==> config.mk <==
export PLATFORM = asap7
export DESIGN_NAME = uart_cmd_arbiter
export DESIGN_NICKNAME = d
export VERILOG_FILES = /design/src/rtl/uart_cmd_arbiter.sv
export SDC_FILE = /design/constraint.sdc
export NUM_CORES = 1
export LEC_CHECK = 0
export BUFFER_PORTS_ARGS = -buffer_cell BUFx2_ASAP7_75t_R
export CORE_UTILIZATION = 32
export CORNER = TC
export DETAILED_ROUTE_END_ITERATION = 16
export PLACE_DENSITY = 0.59
export SKIP_CTS_REPAIR_TIMING = 1
export SYNTH_ARGS = -nofsm -noshare
export SYNTH_HDL_FRONTEND = slang
export SYNTH_SLANG_ARGS = --single-unit
export TNS_END_PERCENT = 5
==> constraint.sdc <==
# times in ps, capacitances in fF
create_clock -name clk -period 365 [get_ports clk]
set_input_delay 54.75 -clock clk [delete_from_list [all_inputs] [get_ports clk]]
set_output_delay 54.75 -clock clk [all_outputs]
set_load 1 [all_outputs]
==> src/rtl/uart_cmd_arbiter.sv <==
// uart_cmd_arbiter
//   Shares one UART command engine among NUM_REQ requesters. A round-robin winner's command is
//   latched and presented to the engine. Writes complete when the engine returns to idle. Reads
//   complete when the engine returns a data byte, which is routed back to the granted requester.
//   A read, or any command the engine never picks up, is closed with an error response after
//   TIMEOUT cycles.
//
// Optional feature: define UART_ARB_PRIO0_EN to give requester 0 strict priority. The remaining
//   requesters then share round-robin among themselves.
//
// Ports
//   clk, rst         clock, asynchronous active-high reset
//   req_vld/req_cmd  per-requester command valid and packed commands (i at [i*CMD_WIDTH +: ...])
//   req_rdy          one-cycle accept pulse to the granted requester
//   rsp_vld          one-cycle read-response pulse; rsp_data/rsp_err hold until the next response
//   uart_cmd_*       command handshake to the engine (uart_cmd_rdy high = engine idle)
//   uart_read_*      read-data pulse and data from the engine
//   busy             high whenever a transfer is in flight
//   grant_id         index of the current or most recent grant

module uart_cmd_arbiter #(
   parameter int unsigned NUM_REQ    = 4,
   parameter int unsigned CMD_WIDTH  = 16,
   parameter int unsigned READ_WIDTH = 8,
   parameter int unsigned TIMEOUT    = 65535
) (
   input  logic                         clk,
   input  logic                         rst,
   input  logic [NUM_REQ-1:0]           req_vld,
   input  logic [NUM_REQ*CMD_WIDTH-1:0] req_cmd,
   output logic [NUM_REQ-1:0]           req_rdy,
   output logic [NUM_REQ-1:0]           rsp_vld,
   output logic [READ_WIDTH-1:0]        rsp_data,
   output logic                         rsp_err,
   output logic [CMD_WIDTH-1:0]         uart_cmd_in,
   output logic                         uart_cmd_vld,
   input  logic                         uart_cmd_rdy,
   input  logic                         uart_read_rdy,
   input  logic [READ_WIDTH-1:0]        uart_read_data,
   output logic                         busy,
   output logic [$clog2(NUM_REQ)-1:0]   grant_id
);

   localparam int unsigned IdW  = $clog2(NUM_REQ);
   localparam int unsigned CntW = $clog2(TIMEOUT + 1);
   localparam logic [CntW-1:0]    CntLast = CntW'(TIMEOUT - 1);
   localparam logic [CntW-1:0]    CntMax  = '1;
   localparam logic [NUM_REQ-1:0] OneHot0 = NUM_REQ'(1);

   typedef enum logic [1:0] {StIdle, StIssue, StWaitDone, StResp} state_e;

   state_e                state_q, state_d;
   logic [CMD_WIDTH-1:0]  cmd_q, cmd_d;
   logic [IdW-1:0]        gid_q, gid_d;
   logic [IdW-1:0]        last_q, last_d;
   logic [CntW-1:0]       cnt_q, cnt_d, cnt_inc;
   logic [NUM_REQ-1:0]    req_rdy_q, req_rdy_d;
   logic [READ_WIDTH-1:0] rsp_data_q, rsp_data_d;
   logic                  rsp_err_q, rsp_err_d;

   // Arbitration: first valid requester after last_q, wrapping modulo NUM_REQ.
   logic           win_found;
   logic [IdW-1:0] win_id;
   logic [IdW-1:0] idx;

   always_comb begin
      win_found = 1'b0;
      win_id    = '0;
      idx       = '0;
`ifdef UART_ARB_PRIO0_EN
      if (req_vld[0]) begin
         win_found = 1'b1;
      end
`endif
      for (int unsigned i = 1; i <= NUM_REQ; i++) begin
         idx = IdW'((32'(last_q) + i) % NUM_REQ);
`ifdef UART_ARB_PRIO0_EN
         if (!win_found && (idx != '0) && req_vld[idx]) begin
`else
         if (!win_found && req_vld[idx]) begin
`endif
            win_found = 1'b1;
            win_id    = idx;
         end
      end
   end

   always_comb begin
      state_d    = state_q;
      cmd_d      = cmd_q;
      gid_d      = gid_q;
      last_d     = last_q;
      cnt_d      = cnt_q;
      req_rdy_d  = '0;
      rsp_data_d = rsp_data_q;
      rsp_err_d  = rsp_err_q;
      cnt_inc    = (cnt_q == CntMax) ? cnt_q : cnt_q + 1'b1;

      case (state_q)
         StIdle: begin
            if (win_found && uart_cmd_rdy) begin
               state_d   = StIssue;
               cmd_d     = req_cmd[32'(win_id) * CMD_WIDTH +: CMD_WIDTH];
               gid_d     = win_id;
               last_d    = win_id;
               cnt_d     = '0;
               req_rdy_d = OneHot0 << win_id;
            end
         end
         StIssue: begin
            if (!uart_cmd_rdy) begin
               state_d = StWaitDone;
               cnt_d   = '0;
            end else if (cnt_q == CntLast) begin
               // Engine never picked the command up; close it with an error, writes included.
               state_d    = StResp;
               rsp_data_d = '0;
               rsp_err_d  = 1'b1;
            end else begin
               cnt_d = cnt_inc;
            end
         end
         StWaitDone: begin
            if (cmd_q[CMD_WIDTH-1]) begin
               if (uart_cmd_rdy) begin
                  state_d = StIdle;
               end
            end else if (uart_read_rdy) begin
               // Data arriving on the expiry cycle still wins.
               state_d    = StResp;
               rsp_data_d = uart_read_data;
               rsp_err_d  = 1'b0;
            end else if (cnt_q == CntLast) begin
               state_d    = StResp;
               rsp_data_d = '0;
               rsp_err_d  = 1'b1;
            end else begin
               cnt_d = cnt_inc;
            end
         end
         StResp: begin
            state_d = StIdle;
         end
         default: begin
            state_d = StIdle;
         end
      endcase
   end

   always_ff @(posedge clk or posedge rst) begin
      if (rst) begin
         state_q    <= StIdle;
         cmd_q      <= '0;
         gid_q      <= '0;
         last_q     <= IdW'(NUM_REQ - 1);
         cnt_q      <= '0;
         req_rdy_q  <= '0;
         rsp_data_q <= '0;
         rsp_err_q  <= 1'b0;
      end else begin
         state_q    <= state_d;
         cmd_q      <= cmd_d;
         gid_q      <= gid_d;
         last_q     <= last_d;
         cnt_q      <= cnt_d;
         req_rdy_q  <= req_rdy_d;
         rsp_data_q <= rsp_data_d;
         rsp_err_q  <= rsp_err_d;
      end
   end

   assign req_rdy      = req_rdy_q;
   assign rsp_vld      = (state_q == StResp) ? (OneHot0 << gid_q) : '0;
   assign rsp_data     = rsp_data_q;
   assign rsp_err      = rsp_err_q;
   assign uart_cmd_in  = cmd_q;
   assign uart_cmd_vld = (state_q == StIssue);
   assign busy         = (state_q != StIdle);
   assign grant_id     = gid_q;

endmodule
* Word level (Yosys, flattened, before mapping) *
Index checks and enable logic that the tools add are counted.

cells by class
  add/subtract/negate cells = 5
  multipliers = 0
  divide/modulo/power cells = 0
  magnitude comparators = 4
  equal/unequal tests = 10
  shift-type cells = 3
  muxes and demuxes = 43
  bitwise gates (word level) = 0
  reduce and logical (&&, ||, !) cells = 15

operators with widths
  cell                                                         count
  2-to-1 mux 16 bit                                            6
  indexed part select 64 x 7 -> 16 bit                         1
  one-hot mux 16 bit (3 select lines)                          1
  == test 16 bit (second input constant)                       2
  2-to-1 mux 8 bit                                             4
  2-to-1 mux 2 bit                                             10
  adder 16 x 1 -> 16 bit (second input constant)               1
  one-hot mux 8 bit (2 select lines)                           1
  less-than comparator 2 x 3 -> 1 bit (second input constant)  4
  2-to-1 mux 1 bit                                             12
  2-to-1 mux 4 bit                                             3
  binary-select mux 1 bit (select 2 bit)                       4
  one-hot mux 2 bit (4 select lines)                           1
  << shifter 1 x 2 -> 4 bit (first input constant)             2
  inequality test 2 bit (second input constant)                3
  adder 2 x 1 -> 2 bit (second input constant)                 2
  adder 2 bit (second input constant)                          2
  == test 2 bit (second input constant)                        2
  logical AND 1 bit                                            4
  AND reduction 2 bit                                          2
  AND reduction 4 bit                                          1
  nonzero test 2 bit                                           2
  logical NOT 1 bit                                            3
  inequality test 3 bit (second input constant)                1
  6 further kinds                                              6

word-level totals
  register bits after elaboration = 51
  latch bits = 0
  bits in writable memories = 0
  ROM bits = 0
  bits of input ports = 80
  output and inout port bits = 37
  word-level logic and storage cells = 88
  memories kept = 0

* Longest topological paths before layout *
Gate-level depths: netlist of run 1.

  depth in word-level cells = 16
  gate-level depth with buffers = 8

* Worst setup path after synthesis of run 1 *
Ideal clock, no wire load.

  path kind = register -> register
  from = reg cnt_q[1]
  to = reg cnt_q[13]
  library setup time = 19.6 ps
  data arrival time = 281.7 ps
  required time = 345.4 ps
  setup slack = 63.7 ps
  cell stages (with the launch flop) = 6
  path buffers = 0
  path through = DFFASRHQNx1 -> OR4x2 -> OR5x1 -> OR4x1 -> NOR2x1 -> OA211x2

between the ends
  longest elaborated chain between the ends = 6
  elaborated cells on any way between the ends = 9
  classes of those cells = add/sub: 1; eq/ne: 2; mux: 6

RTL lines
  what                                                             RTL line  text
  start: declaration                                               56        logic [CntW-1:0] cnt_q, cnt_d, cnt_inc;
  start signal: assignment                                         165       cnt_q <= cnt_d;
  adder 16 x 1 -> 16 bit / == test 16 bit (equally long branches)  97        cnt_inc = (cnt_q == CntMax) ? cnt_q : cnt_q + 1'b1;
  2-to-1 mux 16 bit                                                97
  2-to-1 mux 16 bit *                                              114, 133
  2-to-1 mux 16 bit                                                128       end else if (uart_read_rdy) begin
  2-to-1 mux 16 bit                                                124       if (cmd_q[CMD_WIDTH-1]) begin
  one-hot mux 16 bit (3 select lines) *                            99        case (state_q)

Every way passes the cells marked *; elsewhere a longest branch is shown, timed or not. The select of a mux whose other input is x is not followed.
A chain may end at the register's enable or synchronous reset.

* Worst setup path in the final report of run 1 *
Ends and elaborated chain as after synthesis.

==> qor.txt, run 1 <==
====================================================================================
Most common library cell in the layout ignoring fill and taps           BUFx2_ASAP7_75t_R
TritonCTS clock tree                                                            done
Top cells by area in the synthesized netlist                            DFFASRHQNx1_ASAP7_75t_R (40%), AOI221x1_ASAP7_75t_R (7.1%), OA211x2_ASAP7_75t_R (6.7%)
Die Wd                                                                       14.4 µm
Most used flip-flop cell after synthesis                                DFFASRHQNx1_ASAP7_75t_R
Vertical die dimension                                                       14.4 µm
DRT iter0 DRCs                                                                    59
Crit share post-route                                                          0.871
Antenna viol nets, final                                                           0
Tot GR Track Use                                                              0.0685
CP cell instances                                                       OR4x2 -> OR5x1 -> OR4x1 -> NOR2x1 -> OA211x2
Post-detailed-route via-to-cell ratio                                           6.62
Unique cell type count in the Yosys netlist                                       30
Pleak                                                                        39.3 nW
Worst setup path category                                               register to register
Achievable clock frequency                                                  3.15 GHz
Worst hold-check slack                                                       14.2 ps
Top cell type's share of synthesized area                                      0.396
Setup slack of the worst register-to-register path                             47 ps
Row count                                                                         45
Routed WL per cell                                                           1.96 µm
Unrepaired setup endpoints after global routing                                   no
Fraction of synthesis flops using an asynchronous set or reset pin              1.00
Category of the worst setup path capture point                              register
Total count of hold-check failures in the final report                             0
Count of buffering cells on the critical path with inverters included              0
Routed via count                                                                3940
Gpl congestion                                                                 0.555
Cell area after synthesis                                                   48.9 µm²
Crit start category                                                         register
Starting Density                                                               0.327
Number of nets in the layout                                                     584
Worst min-delay path class                                              input pin to register
Full die area                                                                206 µm²
Highest net fanout along the worst path                                            6
Depth of the CTS H-tree                                                            2
Final routed DRC violation total                                                   0
Worst path required time                                                      411 ps
Peak supply drop                                                             2.90 mV
Result of the run                                                          completed
TritonCTS buffer count                                                             5
Clock root cell                                                         BUFx4_ASAP7_75t_R
Number of setup violations in the final report                                     0
Total of buffers placed on input and output ports                                116
Num Clock Sinks                                                                   51
Overflow after GRT                                                                 0
Rel. slew slack                                                                0.537
Final-layout setup total negative slack                                         0 ps
Share of layout cells above drive strength 1                                   0.370
Post-route non-filler standard cell count                                        595
Filler instances                                                                 792
PD cells                                                                12400 mW/mm²
Power Total                                                                 0.771 mW
Source-to-sink clock delay at the later pin of the worst-skew pair             61 ps
Largest clock skew in the final design                                       4.49 ps
Sequential area share after synthesis                                          0.396
Average instance area after synthesis                                      0.142 µm²
Leading cell types in the layout, fill and taps excluded                BUFx2_ASAP7_75t_R (117), INVx1_ASAP7_75t_R (53), DFFASRHQNx1_ASAP7_75t_R (51), TIEHIx1_ASAP7_75t_R (51), NAND2x1_ASAP7_75t_R (30)
Crit-path leading delay family                                          simple AND/OR/NAND/NOR gates
Antenna cell count                                                                 0
Tightest Pin Transition                                                       148 ps
Largest net degree at the start of global routing                                 35
WP data arrival                                                               364 ps
Slowest stage cell, crit path                                           DFFASRHQNx1_ASAP7_75t_R
Worst-case clock buffer depth                                                      2
Cell type contributing the most total cell area after synthesis         DFFASRHQNx1_ASAP7_75t_R
Final Critical Period                                                         318 ps
Via count of the first global-routing pass                                      3808
Area of the core region                                                      150 µm²
I/O pins                                                                         117
DP Cell Count                                                                    587
Wire length of the first global-routing pass                                 1830 µm
#FFs+latches synth                                                                51
Aggregate routed wire length                                                 1160 µm
First-pass detailed-route iteration total                                          3
Signed area change from the synthesized netlist to the final layout            27.0%
HPWL after detailed placement                                                 889 µm
Mapped Cells                                                                     343
Warnings, synthesis                                                                1
Max-slew violation count                                                           0
Max-cap violations                                                                 0
Clock-pin transition on the worst setup and hold timing paths                  33 ps
Largest stage delay, worst path                                                83 ps
Core occupancy in the finished layout                                          0.415
====================================================================================
-- worst register-to-register path, delay by kind of cell, from the launching register on --
family | cells | stage delay (ps)
flops | 1 | 83
simple gates | 4 | 191
compound gates | 1 | 30
-- where the power goes --
group | internal [mW] | switching (mW)
clock | 0.0311 | 0.0582
combinational | 0.181 | 0.223
sequential | 0.221 | 0.0559
total | 0.433 | 0.337
-- per-layer routing --
layer / wire [µm] / part of all wire / global-route usage / vias to the layer above
M1: - / - / - / 1492
M2: 447 / 0.38 / 0.151 / 2150
M3: 539 / 0.46 / 0.126 / 206
M4: 76 / 0.065 / 0.0226 / 92
M5: 101 / 0.087 / 0.0383 / 0
M6: 0 / 0 / 0 / 0
M7: 0 / 0 / 0 / -
-- final cells by class --
class / count / area [µm²] / area share
Clock buffer: 6 / 0.583 / 0.00939
Clock inverter: 2 / 0.204 / 0.00329
Inverter: 54 / 2.38 / 0.0383
Multi-Input combinational cell: 216 / 25.4 / 0.410
Sequential cell: 51 / 19.3 / 0.311
Tap cell: 90 / 2.62 / 0.0423
Tie cell: 51 / 2.23 / 0.0359
Timing Repair Buffer: 125 / 9.30 / 0.150
-- through the flow --
stage / instance area (µm²) / setup slack (ps)
floorplan: 51.1 / 63.7
global placement: 61.3 / 53.9
detailed placement: 61.3 / 51.6
CTS: 62.1 / 47.8
global route: 62.1 / 37.1
finish: 62.1 / 47.1
-- logic make-up after synthesis --
family                 count (synthesis)  share of synthesized area
AOI/OAI and AO/OA                    129                      0.357
buffers and inverters                 75                     0.0832
DFF                                   51                      0.396
other                                  1                   0.000895
and+or+nand+nor                       87                      0.163
-- cells in the mapped netlist (4+ instances only) --
cell type                 n
AND3x1_ASAP7_75t_R        9
OA21x2_ASAP7_75t_R        8
AND2x2_ASAP7_75t_R        8
AOI221x1_ASAP7_75t_R     17
AO21x1_ASAP7_75t_R       12
OR3x1_ASAP7_75t_R         8
NOR2x1_ASAP7_75t_R       13
OAI22x1_ASAP7_75t_R       4
OAI21x1_ASAP7_75t_R       9
AO22x1_ASAP7_75t_R        4
AOI21x1_ASAP7_75t_R      25
AOI211x1_ASAP7_75t_R     18
OR4x1_ASAP7_75t_R         9
INVx1_ASAP7_75t_R        54
DFFASRHQNx1_ASAP7_75t_R  51
BUFx2_ASAP7_75t_R        15
OA211x2_ASAP7_75t_R      28
BUFx3_ASAP7_75t_R         4
OR2x2_ASAP7_75t_R         5
NAND2x1_ASAP7_75t_R      30
-- final timing paths --
check,startpoint,to,cells past startpoint
worst max-delay path,cnt_q[1],cnt_q[13],5
worst min-delay path,req_cmd[2],uart_cmd_in[2],3
worst max register to register,cnt_q[1],cnt_q[13],5
worst min register to register,cnt_q[15],cnt_q[15],1
max in group asynchronous,rst,rsp_data[6],3
min in group asynchronous,rst,req_rdy[2],2
-- flip-flops by register name, indices dropped and copies added, names as in the netlist --
signal	cells
cnt_q	16
uart_cmd_in	16
rsp_data	8
req_rdy	4
grant_id	2
last_q	2
state_q	2
rsp_err	1
No activity file was read; power rests on OpenSTA's default activity.
==> run 2: changes to the inputs <==
--- a/config.mk
+++ b/config.mk
@@ -5,11 +5,13 @@
 export SDC_FILE = /design/constraint.sdc
 export NUM_CORES = 1
 export LEC_CHECK = 0
+export ABC_AREA = 1
 export BUFFER_PORTS_ARGS = -buffer_cell BUFx2_ASAP7_75t_R
 export CORE_UTILIZATION = 32
 export CORNER = TC
 export DETAILED_ROUTE_END_ITERATION = 16
-export PLACE_DENSITY = 0.59
+export GPL_TIMING_DRIVEN = 0
+export PLACE_DENSITY = 0.58
 export SKIP_CTS_REPAIR_TIMING = 1
 export SYNTH_ARGS = -nofsm -noshare
 export SYNTH_HDL_FRONTEND = slang
==> qor.txt, run 2 <==
====================================================================================
Result of the run                                                          completed
Top cell type's share of synthesized area                                      0.328
Most common library cell in the layout ignoring fill and taps           BUFx2_ASAP7_75t_R
Hold Startpoint                                                         uart_read_data[2]
Clk pwr share                                                                  0.066
I/O pins                                                                         117
Number of nets in the layout                                                     742
Synth top cells by count                                                INVx1_ASAP7_75t_R (79), NOR2x1_ASAP7_75t_R (62), AOI21x1_ASAP7_75t_R (55)
Peak supply drop                                                             4.80 mV
Antenna cell count                                                                 0
Instance area at placement                                                  72.9 µm²
Final Critical Period                                                         358 ps
Full die area                                                                243 µm²
Relative contribution of combinational cells to total power                    0.755
Final routed DRC violation total                                                   0
Largest clock skew in the final design                                       5.41 ps
Worst setup slack after placement                                           -12.5 ps
Slowest stage cell, crit path                                           DFFASRHQNx1_ASAP7_75t_R
Worst Setup Slack, final                                                     7.32 ps
Total net switching power                                                   0.715 mW
Via count of the first global-routing pass                                      4516
Crit share post-route                                                          0.980
PD cells                                                                18500 mW/mm²
DRT iter0 DRCs                                                                    74
Most frequently used cell type in the post-synthesis netlist            INVx1_ASAP7_75t_R
Crit start category                                                         register
Gpl congestion                                                                 0.546
Aggregate routed wire length                                                 1350 µm
Highest net fanout along the worst path                                           10
Startpoint of the lowest-slack register-to-register path                   last_q[0]
M2 Use GR                                                                      0.144
Max-slew violation count                                                           0
Tot GR Track Use                                                              0.0677
Internal power contribution                                                 0.688 mW
Cell depth of the worst hold path                                                  3
Cell type contributing the most total cell area after synthesis         DFFASRHQNx1_ASAP7_75t_R
Most utilized layer in the global route result                                    M2
Achievable clock frequency                                                  2.80 GHz
Post-detailed-route via-to-cell ratio                                           6.00
Overflow after GRT                                                                 0
Final-layout setup total negative slack                                         0 ps
Fraction of synthesis flops using an asynchronous set or reset pin              1.00
#FFs+latches synth                                                                51
TritonCTS clock tree                                                            done
HPWL after detailed placement                                                1090 µm
R2R Path End                                                            uart_cmd_in[0]
Rel. slew slack                                                                0.669
Worst min-delay path class                                              input pin to register
Sequential power share                                                         0.179
Most frequent cell on the critical path                                 NAND2x1_ASAP7_75t_R
Source-to-sink clock delay at the later pin of the worst-skew pair             61 ps
Wire length of the first global-routing pass                                 2150 µm
Leading cell types in the layout, fill and taps excluded                BUFx2_ASAP7_75t_R (120), INVx1_ASAP7_75t_R (78), NOR2x1_ASAP7_75t_R (62)
Tightest Pin Transition                                                       106 ps
Signed area change from the synthesized netlist to the final layout            28.6%
Endpoint, Worst Hold                                                     rsp_data[2]
Routed WL per cell                                                           1.77 µm
Depth of the CTS H-tree                                                            2
M4 demand-to-capacity share in global routing                                 0.0335
Routed via count                                                                4572
Clock root cell                                                         BUFx4_ASAP7_75t_R
Largest net degree at the start of global routing                                 31
DP Cell Count                                                                    735
Sequential area share after synthesis                                          0.328
Antenna viol nets, final                                                           0
Crit-path leading delay family                                          simple AND/OR/NAND/NOR gates
Warnings, synthesis                                                                1
Post-route non-filler standard cell count                                        762
Area of all placed cells without fillers                                    75.9 µm²
Vertical die dimension                                                       15.6 µm
Num Clock Sinks                                                                   51
Average instance area after synthesis                                      0.126 µm²
Worst setup path category                                               register to register
Top cells by area in the synthesized netlist                            DFFASRHQNx1_ASAP7_75t_R (33%), AOI21x1_ASAP7_75t_R (11%), NOR2x1_ASAP7_75t_R (9.2%)
Unique cell type count in the Yosys netlist                                       33
Share of layout cells above drive strength 1                                   0.304
Crit path from                                                             last_q[0]
Number of setup violations in the final report                                     0
Category of the worst setup path capture point                              register
Worst path required time                                                      408 ps
Setup slack of the worst register-to-register path                              7 ps
Count of buffering cells on the critical path with inverters included              5
Starting Density                                                               0.323
CP cell instances                                                       BUFx6f -> INVx5 -> NAND2x1 -> NAND2x1 -> NAND2x1 -> NAND2x1 -> NAND2x2 -> INVx2 -> NAND2x2 -> NAND2x2 -> BUFx12f -> BUFx12f -> NOR3x1 -> NOR2x1 -> AOI21x1
Unrepaired setup endpoints after global routing                                  yes
Largest stage delay, worst path                                                63 ps
Row count                                                                         50
Cell area after synthesis                                                   59.0 µm²
WP data arrival                                                               401 ps
Total count of hold-check failures in the final report                             0
Pleak                                                                        54.1 nW
Mapped Cells                                                                     468
Area of the core region                                                      183 µm²
Most used flip-flop cell after synthesis                                DFFASRHQNx1_ASAP7_75t_R
R2R depth                                                                         15
Max-cap violations                                                                 0
M3 usage in global routing                                                     0.136
TritonCTS buffer count                                                             5
Core occupancy in the finished layout                                          0.415
First-pass detailed-route iteration total                                          3
Total of buffers placed on input and output ports                                116
Die Wd                                                                       15.6 µm
Worst-case clock buffer depth                                                      2
Clock-pin transition on the worst setup and hold timing paths                  32 ps
Switching share of power                                                       0.510
====================================================================================
## run 2: changes by cell type after synthesis, moves of 23 or more
cell / previous run / this run
AOI21x1_ASAP7_75t_R: 25 / 55
INVx1_ASAP7_75t_R: 54 / 79
NAND2x1_ASAP7_75t_R: 30 / 53
NOR2x1_ASAP7_75t_R: 13 / 62
OA211x2_ASAP7_75t_R: 28 / 0
OAI21x1_ASAP7_75t_R: 9 / 33
## run 2: through the flow
step	power, mW	hold slack, ps
finish	1.40	8.04
global route	1.47	4.12
CTS	1.33	7.85
detailed placement	1.24	58.4
global placement	1.23	58.1
floorplan	1.08	55.3
## run 2: power by group through the flow
stage | Combinational [mW] | Clock, mW | Sequential, mW
detailed placement | 0.984 | 0 | 0.258
global route | 1.11 | 0.0990 | 0.255
floorplan | 0.823 | 0 | 0.253
global placement | 0.976 | 0 | 0.258
CTS | 0.986 | 0.0950 | 0.253
finish | 1.06 | 0.0924 | 0.252
## run 2: per-layer routing
metal | wire [µm] | share of wire | up-vias
M4 | 125 | 0.093 | 58
M3 | 658 | 0.49 | 213
M2 | 513 | 0.38 | 2474
M1 | - | - | 1827
M7 | 0 | 0 | -
M5 | 53 | 0.039 | 0
M6 | 0 | 0 | 0
## run 2: how the worst max path moves through the flow
stage	end	depth (start not counted)
after floorplan	uart_cmd_in[13]	13
after global placement	uart_cmd_in[14]	11
after detailed placement	uart_cmd_in[14]	11
after CTS	uart_cmd_in[15]	11
after global routing	uart_cmd_in[13]	14
final	uart_cmd_in[0]	15
## run 2: final cells by class
| class | count | area (µm²) |
|---|---|---|
| fillers | 942 | 107 |
| multi-input cells | 309 | 33.1 |
| flip-flops and latches | 51 | 19.3 |
| repair buffers | 138 | 10.8 |
| inverters | 88 | 4.10 |
| well taps | 100 | 2.92 |
| plain buffers | 18 | 2.60 |
| tie cells | 51 | 2.23 |
| clock buffers | 6 | 0.685 |
| clock inverters | 1 | 0.117 |
## run 2: logic make-up (layout without fill, tap and decap cells)
group / count (synthesis) / count (layout) / share of synthesized area
AND/OR/NAND/NOR: 179 / 179 / 0.299
AO/OA/AOI/OAI: 129 / 129 / 0.257
buffers and inverters: 107 / 251 / 0.113
flip-flops: 51 / 51 / 0.328
other: 1 / 51 / 0.000741
XOR/XNOR: 1 / 1 / 0.00296
## run 2: worst register-to-register path: stages (launching register included)
cell                     delay [ps]
DFFASRHQNx1_ASAP7_75t_R          63
BUFx6f_ASAP7_75t_R               26
INVx5_ASAP7_75t_R                15
NAND2x1_ASAP7_75t_R              21
NAND2x1_ASAP7_75t_R              15
NAND2x1_ASAP7_75t_R              20
NAND2x1_ASAP7_75t_R              17
NAND2x2_ASAP7_75t_R              20
INVx2_ASAP7_75t_R                15
NAND2x2_ASAP7_75t_R              14
NAND2x2_ASAP7_75t_R              17
BUFx12f_ASAP7_75t_R              26
BUFx12f_ASAP7_75t_R              29
NOR3x1_ASAP7_75t_R               16
NOR2x1_ASAP7_75t_R               15
AOI21x1_ASAP7_75t_R              13
==> run 3: changes to the inputs <==
--- a/config.mk
+++ b/config.mk
@@ -10,9 +10,10 @@
 export CORE_UTILIZATION = 32
 export CORNER = TC
 export DETAILED_ROUTE_END_ITERATION = 16
+export GPL_ROUTABILITY_DRIVEN = 0
 export GPL_TIMING_DRIVEN = 0
 export PLACE_DENSITY = 0.58
-export SKIP_CTS_REPAIR_TIMING = 1
+export SETUP_SLACK_MARGIN = 40.0
 export SYNTH_ARGS = -nofsm -noshare
 export SYNTH_HDL_FRONTEND = slang
 export SYNTH_SLANG_ARGS = --single-unit
==> qor.txt, run 3 (synthesis results as in run 2) <==
==================================================================================
Cts-stage hold buffer count                                                      0
Wire length of the first global-routing pass                               2210 µm
Crit start category                                                       register
Largest clock skew in the final design                                     4.71 ps
First-pass detailed-route iteration total                                        3
Routed wl M3                                                                654 µm
M2 WL                                                                       484 µm
TritonCTS buffer count                                                           5
Starting Density                                                             0.323
Overflow after GRT                                                               0
Largest net degree at the start of global routing                               27
Crit share post-route                                                        0.946
Routed WL per cell                                                         1.73 µm
Worst min-delay path class                                            input pin to register
Multi-input gate area                                                     33.2 µm²
Pleak                                                                      55.9 nW
HPWL after detailed placement                                              1080 µm
Max-slew violation count                                                         0
Filler instances                                                               970
Aggregate routed wire length                                               1330 µm
Post-detailed-route via-to-cell ratio                                         5.89
Vertical die dimension                                                     15.6 µm
Tightest Pin Transition                                                     125 ps
Final Critical Period                                                       345 ps
Rel. slew slack                                                              0.610
Final routed DRC violation total                                                 0
Leading cell types in the layout, fill and taps excluded              BUFx2_ASAP7_75t_R (121), INVx1_ASAP7_75t_R (78), NOR2x1_ASAP7_75t_R (61)
Total count of hold-check failures in the final report                           0
Sequential cell area                                                      19.3 µm²
Source-to-sink clock delay at the later pin of the worst-skew pair           60 ps
DP Cell Count                                                                  735
Row count                                                                       50
Depth of the CTS H-tree                                                          2
Num Clock Sinks                                                                 51
PD cells                                                              19300 mW/mm²
Worst Setup Slack, final                                                   19.8 ps
Post-route non-filler standard cell count                                      768
Unrepaired setup endpoints after global routing                                yes
Most common library cell in the layout ignoring fill and taps         BUFx2_ASAP7_75t_R
Worst setup slack after placement                                         -4.15 ps
Via count of the first global-routing pass                                    4639
Total length of routed M4 wires                                             147 µm
Antenna cell count                                                               0
Max-cap violations                                                               0
Core occupancy in the finished layout                                        0.422
Highest net fanout along the worst path                                          7
WP data arrival                                                             387 ps
Top Metal Used                                                                  M5
Worst-case clock buffer depth                                                    2
Tot GR Track Use                                                            0.0697
Worst path required time                                                    407 ps
Share of layout cells above drive strength 1                                 0.313
DRT iter0 DRCs                                                                  66
I/O pins                                                                       117
Number of setup violations in the final report                                   0
Die Wd                                                                     15.6 µm
Worst setup path category                                             register to register
Routed via count                                                              4523
TritonCTS clock tree                                                          done
Antenna viol nets, final                                                         0
Number of nets in the layout                                                   747
Category of the worst setup path capture point                            register
Full die area                                                              243 µm²
Area of the core region                                                    183 µm²
Instance area at placement                                                73.0 µm²
Peak supply drop                                                           6.12 mV
Signed area change from the synthesized netlist to the final layout          31.0%
Setup slack of the worst register-to-register path                           20 ps
Clock-pin transition on the worst setup and hold timing paths                30 ps
Area of all placed cells without fillers                                  77.3 µm²
Total of buffers placed on input and output ports                              116
Achievable clock frequency                                                2.90 GHz
Result of the run                                                        completed
Clock root cell                                                       BUFx4_ASAP7_75t_R
Final-layout setup total negative slack                                       0 ps
==================================================================================
run 3: report_power, final:
group	switching [mW]	total, mW	internal, mW
Clock	0.0551	0.0937	0.0386
Combinational	0.645	1.15	0.502
Sequential	0.0282	0.248	0.220
Total	0.728	1.49	0.761
run 3: critical path, stage by stage, from the launching register on:
cell                     delay, ps
DFFASRHQNx1_ASAP7_75t_R         64
BUFx6f_ASAP7_75t_R              28
BUFx3_ASAP7_75t_R               21
NAND2x1_ASAP7_75t_R             13
NAND2x1_ASAP7_75t_R             14
NAND2x1_ASAP7_75t_R             21
NAND2x2_ASAP7_75t_R             13
NAND2x2_ASAP7_75t_R             16
INVx2_ASAP7_75t_R               14
OAI21x1_ASAP7_75t_R             16
BUFx6f_ASAP7_75t_R              26
INVx3_ASAP7_75t_R               12
NOR2x2_ASAP7_75t_R              16
BUFx6f_ASAP7_75t_R              23
AOI21x1_ASAP7_75t_R             12
AOI21x1_ASAP7_75t_R             13
run 3: stage by stage:
step           hold WS (ps)  total power [mW]
2_1_floorplan          55.3              1.08
4_1_cts                7.95              1.50
3_5_place_dp           59.2              1.24
6_report               10.6              1.49
5_1_grt                6.68              1.56
3_3_place_gp           57.4              1.23
run 3: cell type report:
class | instances | share of cell area
Buffer | 19 | 0.0426
Clock buffer | 7 | 0.00981
Clock inverter | 1 | 0.00132
Inverter | 88 | 0.0530
Multi-Input combinational cell | 309 | 0.430
Sequential cell | 51 | 0.250
Tap cell | 100 | 0.0377
Tie cell | 51 | 0.0289
Timing Repair Buffer | 142 | 0.147
run 3: timing repair:
item / 4_1_cts / 5_1_grt
resized for setup: 23 / 0
hold endpoints to repair: 0 / 0
setup buffers: 23 / 0
pin swaps: 10 / 0
endpoints found under the setup margin: 47 / 47
cloned: 2 / 0
run 3: path summary, 6_finish.rpt:
path	from	endpoint	cells after the start
setup reg to reg	last_q[0]	uart_cmd_in[0]	15
hold / removal	uart_read_data[3]	rsp_data[3]	3
hold reg to reg	cnt_q[15]	cnt_q[15]	1
setup / recovery	last_q[0]	uart_cmd_in[0]	15
max in group asynchronous	rst	last_q[0]	3
min in group asynchronous	rst	uart_cmd_in[11]	2
run 3: layer usage:
| layer | track usage | vias up |
|---|---|---|
| M6 | 0 | 0 |
| M2 | 0.143 | 2420 |
| M5 | 0.0164 | 0 |
| M7 | 0 | - |
| M1 | - | 1836 |
| M4 | 0.0391 | 57 |
| M3 | 0.142 | 210 |
